`config.mk`:
```
export PLATFORM = ihp-sg13g2
export DESIGN_NAME = vga_line_fetch
export DESIGN_NICKNAME = d
export VERILOG_FILES = /design/src/rtl/vga_fetch_pkg.sv /design/src/rtl/req_sync_edge.sv /design/src/rtl/vga_line_fetch.sv
export SDC_FILE = /design/constraint.sdc
export NUM_CORES = 1
export LEC_CHECK = 0
export ABC_AREA = 0
export BUFFER_PORTS_ARGS = -buffer_cell sg13g2_buf_4
export CAP_MARGIN = 20
export CORE_MARGIN = 30
export CORE_UTILIZATION = 43
export DETAILED_ROUTE_END_ITERATION = 7
export PLACE_DENSITY_LB_ADDON = 0.08
export RECOVER_POWER = 50
export SLEW_MARGIN = 10
export SYNTH_ARGS = -nofsm -noshare
export SYNTH_HDL_FRONTEND = slang
export SYNTH_SLANG_ARGS = --single-unit
export TNS_END_PERCENT = 50
```
`constraint.sdc`:
```
create_clock -name sys_clk -period 1.9 [get_ports sys_clk]
set_clock_uncertainty 0.15 [all_clocks]
set_input_delay 0.285 -clock sys_clk [delete_from_list [all_inputs] [get_ports sys_clk]]
set_output_delay 0.285 -clock sys_clk [all_outputs]
set_load 0.01 [all_outputs]
```
`src/rtl/vga_fetch_pkg.sv`:
```
// Shared types and constants for the VGA line fetcher.
package vga_fetch_pkg;

  typedef enum logic [1:0] {
    IDLE  = 2'd0,
    REQ   = 2'd1,
    DATA  = 2'd2,
    ABORT = 2'd3
  } state_t;

  localparam logic [10:0] LINE_WORDS_640  = 11'd640;
  localparam logic [10:0] LINE_WORDS_1024 = 11'd1024;
  localparam int          LINE_STRIDE_LOG2 = 10;

  // Lines sit on a fixed 1024-word stride; the top two line bits are dropped.
  function automatic logic [23:0] line_base(input logic [13:0] line);
    return {line, {LINE_STRIDE_LOG2{1'b0}}};
  endfunction

endpackage

```
`src/rtl/req_sync_edge.sv`:
```
// Two-flop synchronizer for a slow level from another clock domain,
// followed by registered one-cycle rise and fall pulses.
module req_sync_edge (
  input  logic i_clk,
  input  logic i_rst,
  input  logic i_async,
  output logic o_rise,
  output logic o_fall
);

  logic r_meta;
  logic r_sync;
  logic r_prev;
  logic r_rise;
  logic r_fall;

  // Synchronize, then compare against the previous synchronized value.
  always_ff @(posedge i_clk) begin
    if (i_rst) begin
      r_meta <= 1'b0;
      r_sync <= 1'b0;
      r_prev <= 1'b0;
      r_rise <= 1'b0;
      r_fall <= 1'b0;
    end else begin
      r_meta <= i_async;
      r_sync <= r_meta;
      r_prev <= r_sync;
      r_rise <= r_sync & ~r_prev;
      r_fall <= ~r_sync & r_prev;
    end
  end

  assign o_rise = r_rise;
  assign o_fall = r_fall;

endmodule

```
`src/rtl/vga_line_fetch.sv`:
```
// Fills one VGA line buffer (A or B) from SDRAM in fixed-length bursts
// whenever the scan-out driver raises its line request.
module vga_line_fetch
  import vga_fetch_pkg::*;
#(
  parameter int BURST_LEN = 64,
  parameter int ADDR_W    = 24
) (
  input  logic              sys_clk,
  input  logic              sys_rst,
  input  logic [1:0]        vga_mode,
  input  logic              read_line_req,
  input  logic              read_line_A_B,
  input  logic [15:0]       read_line_addr,
  output logic              mem_rd_req,
  output logic [ADDR_W-1:0] mem_addr,
  input  logic              mem_rd_ack,
  input  logic              mem_rd_valid,
  input  logic [15:0]       mem_rd_data,
  output logic              buf_wr_en,
  output logic              buf_wr_sel,
  output logic [9:0]        buf_wr_addr,
  output logic [15:0]       buf_wr_data,
  output logic              busy,
  output logic [7:0]        late_cnt
);

  localparam int              BC_W       = (BURST_LEN > 1) ? $clog2(BURST_LEN) : 1;
  localparam logic [BC_W-1:0] BURST_LAST = BC_W'(BURST_LEN - 1);

  state_t            r_state;
  logic [13:0]       r_line;
  logic              r_sel;
  logic [10:0]       r_words;
  logic [10:0]       r_word_idx;
  logic [BC_W-1:0]   r_burst_cnt;
  logic              r_pend;
  logic              r_rd_req;
  logic [ADDR_W-1:0] r_addr;
  logic              r_wr_en;
  logic              r_wr_sel;
  logic [9:0]        r_wr_addr;
  logic [15:0]       r_wr_data;
  logic              r_busy;
  logic [7:0]        r_late;

  logic              w_rise;
  logic              w_fall;
  logic              w_burst_end;
  logic              w_line_done;
  logic [10:0]       w_next_idx;
  logic [ADDR_W-1:0] w_cur_base;
  logic [ADDR_W-1:0] w_new_base;
  logic [10:0]       w_new_words;
  logic [7:0]        w_late_inc;
  logic              w_unused;

  req_sync_edge u_req_sync (
    .i_clk   (sys_clk),
    .i_rst   (sys_rst),
    .i_async (read_line_req),
    .o_rise  (w_rise),
    .o_fall  (w_fall)
  );

  assign w_burst_end = mem_rd_valid && (r_burst_cnt == BURST_LAST);
  // Lines are whole multiples of the burst, so the line can only end on a burst end.
  assign w_line_done = w_burst_end && (w_next_idx == r_words);
  assign w_next_idx  = r_word_idx + 11'd1;
  assign w_cur_base  = ADDR_W'(line_base(r_line));
  assign w_new_base  = ADDR_W'(line_base(read_line_addr[13:0]));
  assign w_new_words = vga_mode[1] ? LINE_WORDS_1024 : LINE_WORDS_640;
  assign w_late_inc  = (r_late == 8'hFF) ? r_late : r_late + 8'd1;
  assign w_unused    = &{1'b0, vga_mode[0], read_line_addr[15:14]};

  // Fetch sequencer: request bursts, write returned words, abort on a late line end.
  always_ff @(posedge sys_clk) begin
    if (sys_rst) begin
      r_state     <= IDLE;
      r_line      <= '0;
      r_sel       <= 1'b0;
      r_words     <= '0;
      r_word_idx  <= '0;
      r_burst_cnt <= '0;
      r_pend      <= 1'b0;
      r_rd_req    <= 1'b0;
      r_addr      <= '0;
      r_wr_en     <= 1'b0;
      r_wr_sel    <= 1'b0;
      r_wr_addr   <= '0;
      r_wr_data   <= '0;
      r_busy      <= 1'b0;
      r_late      <= '0;
    end else begin
      r_wr_en <= 1'b0;
      case (r_state)
        IDLE: begin
          if (w_rise) begin
            r_line      <= read_line_addr[13:0];
            r_sel       <= read_line_A_B;
            r_words     <= w_new_words;
            r_word_idx  <= '0;
            r_burst_cnt <= '0;
            r_rd_req    <= 1'b1;
            r_addr      <= w_new_base;
            r_busy      <= 1'b1;
            r_state     <= REQ;
          end
        end
        REQ: begin
          if (w_fall) begin
            // An ack in the same cycle means a burst is already on its way: drain it.
            r_rd_req <= 1'b0;
            r_late   <= w_late_inc;
            if (mem_rd_ack) begin
              r_burst_cnt <= '0;
              r_state     <= ABORT;
            end else begin
              r_busy  <= 1'b0;
              r_state <= IDLE;
            end
          end else if (mem_rd_ack) begin
            r_rd_req    <= 1'b0;
            r_burst_cnt <= '0;
            r_state     <= DATA;
          end
        end
        DATA: begin
          if (w_fall && !w_line_done) begin
            // Line ended early; a word arriving with the fall is treated as drained.
            r_late <= w_late_inc;
            if (w_burst_end) begin
              r_busy  <= 1'b0;
              r_state <= IDLE;
            end else begin
              if (mem_rd_valid) r_burst_cnt <= r_burst_cnt + 1'b1;
              r_state <= ABORT;
            end
          end else if (mem_rd_valid) begin
            r_wr_en     <= 1'b1;
            r_wr_sel    <= r_sel;
            r_wr_addr   <= r_word_idx[9:0];
            r_wr_data   <= mem_rd_data;
            r_word_idx  <= w_next_idx;
            r_burst_cnt <= r_burst_cnt + 1'b1;
            if (w_line_done) begin
              r_busy  <= 1'b0;
              r_state <= IDLE;
            end else if (w_burst_end) begin
              r_rd_req <= 1'b1;
              r_addr   <= w_cur_base + ADDR_W'(w_next_idx);
              r_state  <= REQ;
            end
          end
        end
        ABORT: begin
          if (w_rise) r_pend <= 1'b1;
          if (mem_rd_valid) begin
            r_burst_cnt <= r_burst_cnt + 1'b1;
            if (w_burst_end) begin
              r_pend <= 1'b0;
              if (r_pend || w_rise) begin
                r_line      <= read_line_addr[13:0];
                r_sel       <= read_line_A_B;
                r_words     <= w_new_words;
                r_word_idx  <= '0;
                r_burst_cnt <= '0;
                r_rd_req    <= 1'b1;
                r_addr      <= w_new_base;
                r_state     <= REQ;
              end else begin
                r_busy  <= 1'b0;
                r_state <= IDLE;
              end
            end
          end
        end
        default: r_state <= IDLE;
      endcase
    end
  end

  assign mem_rd_req  = r_rd_req;
  assign mem_addr    = r_addr;
  assign buf_wr_en   = r_wr_en;
  assign buf_wr_sel  = r_wr_sel;
  assign buf_wr_addr = r_wr_addr;
  assign buf_wr_data = r_wr_data;
  assign busy        = r_busy;
  assign late_cnt    = r_late;

endmodule

```
==> results of run 1 <==
## timing repair
action,4_1_cts,5_1_grt
setup buffers,0,10
resized for setup,0,10
endpoints found under the hold margin,25,0
endpoints found under the setup margin,0,70
hold buffers,24,0
## stage by stage
step,cells,utilization [%],instance area [um2]
2_1_floorplan,744,-,11100
3_3_place_gp,853,51.2,12300
3_5_place_dp,853,51.2,12300
4_1_cts,902,56.2,13500
5_1_grt,912,54.9,13200
6_report,912,54.9,13200
## worst max path at each step
stage | to | slack (ps) | cells past startpoint
finish | buf_wr_data[12] | 140 | 10
global route | buf_wr_data[8] | -3 | 9
CTS | r_word_idx[1] | 40 | 9
detailed placement | r_word_idx[1] | 50 | 9
global placement | buf_wr_data[14] | 90 | 9
floorplan | mem_addr[13] | 120 | 13
## sequential cells by signal (all words and copies together), names as in the netlist
name and cells:
buf_wr_addr 10, late_cnt 8, r_words 2, r_sel 1, u_req_sync.r_sync 1, u_req_sync.r_meta 1, u_req_sync.o_fall 1, r_burst_cnt 6
r_word_idx 11, r_line 14, buf_wr_sel 1, busy 1, r_pend 1, buf_wr_en 1, r_state 2, u_req_sync.r_prev 1
u_req_sync.o_rise 1, buf_wr_data 16, mem_rd_req 1, mem_addr 24
## layout make-up
class	count	area, um2	area share (%)
Clock buffer	17	749	5.69
Timing Repair Buffer	204	2100	16.0
Sequential cell	104	5090	38.7
Tie cell	104	755	5.74
Inverter	14	76.2	0.579
Clock inverter	8	43.5	0.331
Multi-Input combinational cell	461	4340	33.0
## worst max-delay path: cells and delay by family (launching register included)
family / cells / cell delay, ps
simple gates: 5 / 760
compound gates: 2 / 220
flops: 1 / 220
buf+inv: 3 / 290
## power groups by stage
stage	logic, mW	registers [mW]	clock network [mW]
3_5_place_dp	0.619	3.20	0
6_report	0.637	3.16	1.93
4_1_cts	0.652	3.17	1.97
2_1_floorplan	0.432	3.19	0
3_3_place_gp	0.611	3.19	0
5_1_grt	0.715	3.17	2.06
## layer usage
metal | GRT usage (%) | part of all wire (%) | vias to the layer above
Metal1 | - | - | 2672
Metal2 | 15.8 | 55 | 2144
Metal3 | 9.68 | 43 | 72
Metal4 | 0.00956 | 2.1 | 0
Metal5 | 0 | 0 | -
## placed cells by master (no fill, tap or decap), types with 3 or more instances in the layout
master and n:
sg13g2_a21o_1 7, sg13g2_a21oi_1 84, sg13g2_a221oi_1 9, sg13g2_a22oi_1 10
sg13g2_and2_1 8, sg13g2_and4_2 3, sg13g2_buf_1 122, sg13g2_buf_16 16
sg13g2_buf_2 8, sg13g2_buf_4 41, sg13g2_buf_8 4, sg13g2_dfrbpq_1 104
sg13g2_dlygate4sd2_1 6, sg13g2_dlygate4sd3_1 24, sg13g2_inv_1 22, sg13g2_mux2_1 5
sg13g2_nand2_1 117, sg13g2_nand2b_1 7, sg13g2_nand3_1 17, sg13g2_nand3b_1 14
sg13g2_nand4_1 9, sg13g2_nor2_1 51, sg13g2_nor2b_1 17, sg13g2_nor3_1 18
sg13g2_o21ai_1 33, sg13g2_or2_1 4, sg13g2_or3_1 3, sg13g2_tiehi 104
sg13g2_xnor2_1 18, sg13g2_xor2_1 9
## logic make-up (layout without fill, tap and decap cells)
logic type	after synthesis	in the layout	synth area share, %
other	1	104	0.0700
DFF	104	104	49.2
buffers and inverters	75	243	9.16
muxes	6	6	1.05
AOI/OAI and AO/OA	144	144	13.5
xor gates and xnor gates	27	27	3.78
and+or+nand+nor	284	284	23.3
==> load_flow_metrics.sql, run 1 <==
INSERT INTO impl_metrics (metric_group, metric, value, unit) VALUES
('run_status', 'status', 'finished with violations', ''),
('run_status', 'failed_checks', 'max-fanout violations', ''),
('finish', 'area.growth.synth_to_final', '27.0', '%'),
('sta', 'maxSlewViolCount', '0', ''),
('critical_path', 'worst_path_required_time', '1930', 'ps'),
('die', 'count_of_inserted_tapcells', '0', ''),
('global_route', 'grt_pass1_vias', '5080', ''),
('finish', 'fill_count', '1395', ''),
('placed_design', 'dp_hpwl', '16800', 'um'),
('route', 'dr_wl_metal3', '9140', 'um'),
('critical_path', 'crit_path_cell_trace', 'and4_1 -> and4_2 -> nand3_1 -> o21ai_1 -> nor2b_2 -> buf_1 -> buf_8 -> buf_2 -> nand2_1 -> a21oi_1', ''),
('global_route', 'number_of_antenna_violations_at_the_first_check_in_global_routing', '0', ''),
('critical_path', 'critPathMaxStageDelay', '220', 'ps'),
('global_route', 'grt_max_degree', '17', ''),
('route', 'drcViolationCount', '0', ''),
('min_path', 'hp-class', 'in -> reg', ''),
('sta', 'post-route-worst-setup-slack', '135', 'ps'),
('min_path', 'worstHoldPathCells', '3', ''),
('route', 'drt_first_iter_violations', '187', ''),
('yosys', 'yosysUniqueCellTypes', '36', ''),
('global_route', 'groute.usage.overall', '6.21', '%'),
('sta', 'finalHoldViolations', '0', ''),
('die', 'io-pin-count', '102', ''),
('route', 'via_count', '4888', ''),
('power_and_ir_drop', 'switching_fraction_of_total_power', '18.6', '%'),
('finish', 'ratio_of_cells_with_drive_above_1_in_the_final_layout', '9.10', '%'),
('critical_path', 'worstSetupStartpointType', 'flop', ''),
('die', 'rows', '41', ''),
('sta', 'maximum_clock_frequency', '567', 'MHz'),
('clock_tree', 'cts.root.buffer_cell', 'sg13g2_buf_8', ''),
('power_and_ir_drop', 'power.internal', '4.66', 'mW'),
('route', 'drt_first_pass_iters', '4', ''),
('job', 'max-cap-violations', '0', ''),
('critical_path', 'setup.worst_path.start', 'r_burst_cnt[2]', ''),
('power_and_ir_drop', 'power.clock.fraction', '33.7', '%'),
('sta', 'final.hold.worst_slack', '13.4', 'ps'),
('die', 'die-width', '215', 'um'),
('yosys', 'synth_area_leader_cell', 'sg13g2_dfrbpq_1', ''),
('critical_path', 'element_type_at_the_critical_path_end', 'flop', ''),
('power_and_ir_drop', 'power-per-cell-area', '436', 'nW/um2'),
('min_path', 'min-delay-start', 'read_line_addr[7]', ''),
('critical_path', 'reg2reg_slack', '140', 'ps'),
('critical_path', 'timing.critical_path.slowest_stage_cell', 'sg13g2_dfrbpq_1', ''),
('route', 'route.final.wire_length', '21100', 'um'),
('sta', 'tightest_slew', '291', 'ps'),
('yosys', 'yosysSeqAreaShare', '49.2', '%'),
('finish', 'final_net_count', '946', ''),
('die', 'floorplan.initialDensity', '43.3', '%'),
('power_and_ir_drop', 'p_total', '5.73', 'mW'),
('placed_design', 'finalWeightedCongestion', '0.528', ''),
('route', 'via_per_inst', '5.36', ''),
('critical_path', 'worst_r2r_startpoint', 'r_burst_cnt[2]', ''),
('clock_tree', 'max-clock-path-buffers', '2', ''),
('critical_path', 'worst-path-max-fanout', '6', ''),
('yosys', 'synthMostInstantiatedCell', 'sg13g2_nand2_1', ''),
('power_and_ir_drop', 'netSwitchingPower', '1.07', 'mW'),
('placed_design', 'dpl_worst_slack', '54.2', 'ps'),
('route', 'drt.antenna.violating_nets', '0', ''),
('sta', 'fanout_violations', '1', ''),
('yosys', 'synth_top_area_share', '49.2', '%'),
('clock_tree', 'tritoncts_num_sinks', '104', ''),
('critical_path', 'timing.critical_path.arrival', '1790', 'ps'),
('min_path', 'hold_end', 'r_line[7]', ''),
('global_route', 'grt_pass1_wl', '33000', 'um'),
('yosys', 'postSynthCellCount', '641', ''),
('sta', 'setup_tns', '0', 'ps'),
('placed_design', 'port_buffers', '98', ''),
('clock_tree', 'cts_tree', 'built', ''),
('global_route', 'globalRoute.totalOverflow', '0', ''),
('power_and_ir_drop', 'comb_power_share', '11.1', '%'),
('yosys', 'synthFlopType', 'sg13g2_dfrbpq_1', '');
No activity file was read; power rests on OpenSTA's default activity.
==> run 2: changes to the inputs <==
CORE_MARGIN = 20   (was 30)
==> run 2 against run 1 <==
The flow still finishes with violations (max-fanout violations). Final area about the same. Clock-buffer cell count is the same. Flip-flop and latch count unchanged. Non-clock buffer count shrank 12. Setup slack lost 58 ps. Global-route usage up 1.0 points. Sequential power about the same. Critical path type unchanged. Largest cell class unchanged.
==> load_flow_metrics.sql, run 2 (synthesized netlist as in run 1, its figures left out) <==
INSERT INTO impl_metrics (metric_group, metric, value, unit) VALUES
('route', 'routedWlPerCell', '22.8', 'um'),
('route', 'metal4RoutedLength', '362', 'um'),
('power_and_ir_drop', 'vdd_ir_drop_max', '9770', 'uV'),
('die', 'floorplan.die_area', '38100', 'um2'),
('die', 'die_height', '195', 'um'),
('die', 'die-width', '195', 'um'),
('finish', 'ratio_of_cells_with_drive_above_1_in_the_final_layout', '9.00', '%'),
('run_status', 'failed_checks', 'max-fanout violations', ''),
('sta', 'min_period', '1820', 'ps'),
('placed_design', 'port_buffers', '98', ''),
('sta', 'finalCritPeriodShare', '95.9', '%'),
('finish', 'final_common_cell', 'sg13g2_nand2_1', ''),
('finish', 'fin_util', '56.2', '%'),
('min_path', 'worstHoldPathCells', '3', ''),
('route', 'route.final.wire_length', '20500', 'um'),
('critical_path', 'timing.critical_path.arrival', '1850', 'ps'),
('sta', 'tightest_slew', '291', 'ps'),
('min_path', 'hp-class', 'in -> reg', ''),
('clock_tree', 'clk_pin_slew', '30', 'ps'),
('route', 'drcViolationCount', '0', ''),
('placed_design', 'dp_hpwl', '15900', 'um'),
('critical_path', 'worst_path_required_time', '1930', 'ps'),
('global_route', 'groute.usage.overall', '7.22', '%'),
('clock_tree', 'cts_max_level', '4', ''),
('finish', 'number_of_flip_flops_in_the_largest_register', '24', ''),
('finish', 'area.growth.synth_to_final', '27.1', '%'),
('finish', 'final_net_count', '934', ''),
('clock_tree', 'max-clock-path-buffers', '2', ''),
('sta', 'fanout_violations', '1', ''),
('sta', 'unrepaired_setup_endpoints_after_global_routing', 'yes', ''),
('critical_path', 'reg2regPathDepth', '7', ''),
('route', 'route.layer.metal2.wl', '11500', 'um'),
('route', 'via_per_inst', '5.39', ''),
('sta', 'maximum_clock_frequency', '549', 'MHz'),
('clock_tree', 'cts_inserted_buffers', '17', ''),
('global_route', 'grt_max_degree', '17', ''),
('critical_path', 'worst-path-max-fanout', '8', ''),
('route', 'drt_first_pass_iters', '4', ''),
('power_and_ir_drop', 'power-per-cell-area', '435', 'nW/um2'),
('sta', 'maxSlewViolCount', '0', ''),
('route', 'via_count', '4852', ''),
('critical_path', 'reg2reg_slack', '80', 'ps'),
('finish', 'antennaDiodeCount', '0', ''),
('die', 'floorplan.initialDensity', '44.2', '%'),
('global_route', 'globalRoute.totalOverflow', '0', ''),
('critical_path', 'worstSetupStartpointType', 'flop', ''),
('power_and_ir_drop', 'p_leak', '707', 'nW'),
('finish', 'fill_count', '1309', ''),
('critical_path', 'element_type_at_the_critical_path_end', 'flop', ''),
('die', 'placeableCoreArea', '23400', 'um2'),
('die', 'count_of_inserted_tapcells', '0', ''),
('clock_tree', 'clock_latency', '300', 'ps'),
('job', 'max-cap-violations', '0', ''),
('clock_tree', 'cts.root.buffer_cell', 'sg13g2_buf_8', ''),
('die', 'rows', '40', ''),
('die', 'io-pin-count', '102', ''),
('clock_tree', 'cts_tree', 'built', ''),
('critical_path', 'worst-setup-path-type', 'reg -> reg', ''),
('route', 'drt_first_iter_violations', '235', ''),
('sta', 'finalHoldViolations', '0', ''),
('route', 'drt.antenna.violating_nets', '0', ''),
('sta', 'slew_headroom', '88.4', '%'),
('sta', 'finalSetupViolCount', '0', ''),
('route', 'dr_wl_metal3', '8590', 'um'),
('placed_design', 'finalWeightedCongestion', '0.562', ''),
('global_route', 'grt_pass1_wl', '32300', 'um'),
('sta', 'setup_tns', '0', 'ps'),
('global_route', 'grt_pass1_vias', '5051', ''),
('finish', 'final_cell_mix', 'sg13g2_nand2_1, sg13g2_dfrbpq_1, sg13g2_tiehi, sg13g2_buf_1, sg13g2_a21oi_1', ''),
('run_status', 'status', 'finished with violations', ''),
('global_route', 'number_of_antenna_violations_at_the_first_check_in_global_routing', '0', ''),
('clock_tree', 'tritoncts_num_sinks', '104', '');
## run 2: changes by cell type in the layout (fill, tap and decap cells not counted)
| cell | before | now |
|---|---|---|
| sg13g2_buf_1 | 122 | 96 |
| sg13g2_dlygate4sd2_1 | 6 | 29 |
| sg13g2_dlygate4sd3_1 | 24 | 17 |
| sg13g2_buf_4 | 41 | 38 |
| sg13g2_a21o_1 | 7 | 6 |
| sg13g2_a21o_2 | 0 | 1 |
| sg13g2_buf_8 | 4 | 5 |
| sg13g2_nor2b_1 | 17 | 18 |
| sg13g2_nor2b_2 | 2 | 1 |
## run 2: repair_timing
item	CTS	global route
hold buffers	17	0
gates resized for setup	0	12
setup buffers	0	6
hold endpoints to repair	17	0
endpoints found under the setup margin	0	54
## run 2: path summary, 6_finish.rpt
kind	start	to
setup reg to reg	r_word_idx[9]	mem_addr[23]
hold reg to reg	u_req_sync.r_sync	u_req_sync.o_fall
setup / recovery	r_word_idx[9]	mem_addr[23]
hold / removal	read_line_addr[12]	r_line[12]
## run 2: critical path: stages, from the launching register on
cell and delay (ps):
sg13g2_dfrbpq_1 270, sg13g2_nand3_1 160, sg13g2_nor3_2 200, sg13g2_xor2_1 310, sg13g2_nand2_1 200, sg13g2_mux2_1 170
sg13g2_a221oi_1 170, sg13g2_nor3_1 70
## run 2: where the power goes
group	switching, mW	internal [mW]	total (mW)
Combinational	0.357	0.270	0.627
Clock	0.657	1.27	1.93
Sequential	0.0527	3.11	3.17
Total	1.07	4.66	5.72
## run 2: stage by stage
| stage | total power, mW | cell area, um2 | setup WS (ps) | hold WS, ps | cells |
|---|---|---|---|---|---|
| after detailed placement | 3.81 | 12300 | 46.6 | 94.5 | 852 |
| final | 5.72 | 13200 | 77.0 | 18.4 | 900 |
| after CTS | 5.79 | 13300 | 27.8 | 1.80 | 894 |
| after floorplan | 3.62 | 11100 | 119 | 81.2 | 744 |
| after global placement | 3.80 | 12300 | 84.0 | 86.8 | 852 |
| after global routing | 5.93 | 13200 | -6.58 | 1.14 | 900 |
## run 2: area by class of cell
class / count / area (um2) / area share [%]
sequential: 104 / 5090 / 38.7
tie: 104 / 755 / 5.73
clock buffer: 17 / 749 / 5.69
inverter: 14 / 76.2 / 0.579
clock inverter: 8 / 43.5 / 0.331
multi-input combinational: 461 / 4340 / 32.9
timing repair buffer: 192 / 2110 / 16.1
## run 2: routing by layer
metal / vias to the layer above / GRT usage (%) / share of wire [%]
Metal5: - / 0 / 0.16
Metal4: 2 / 0 / 1.8
Metal3: 66 / 10.9 / 42
Metal2: 2140 / 18.8 / 56
Metal1: 2644 / - / -
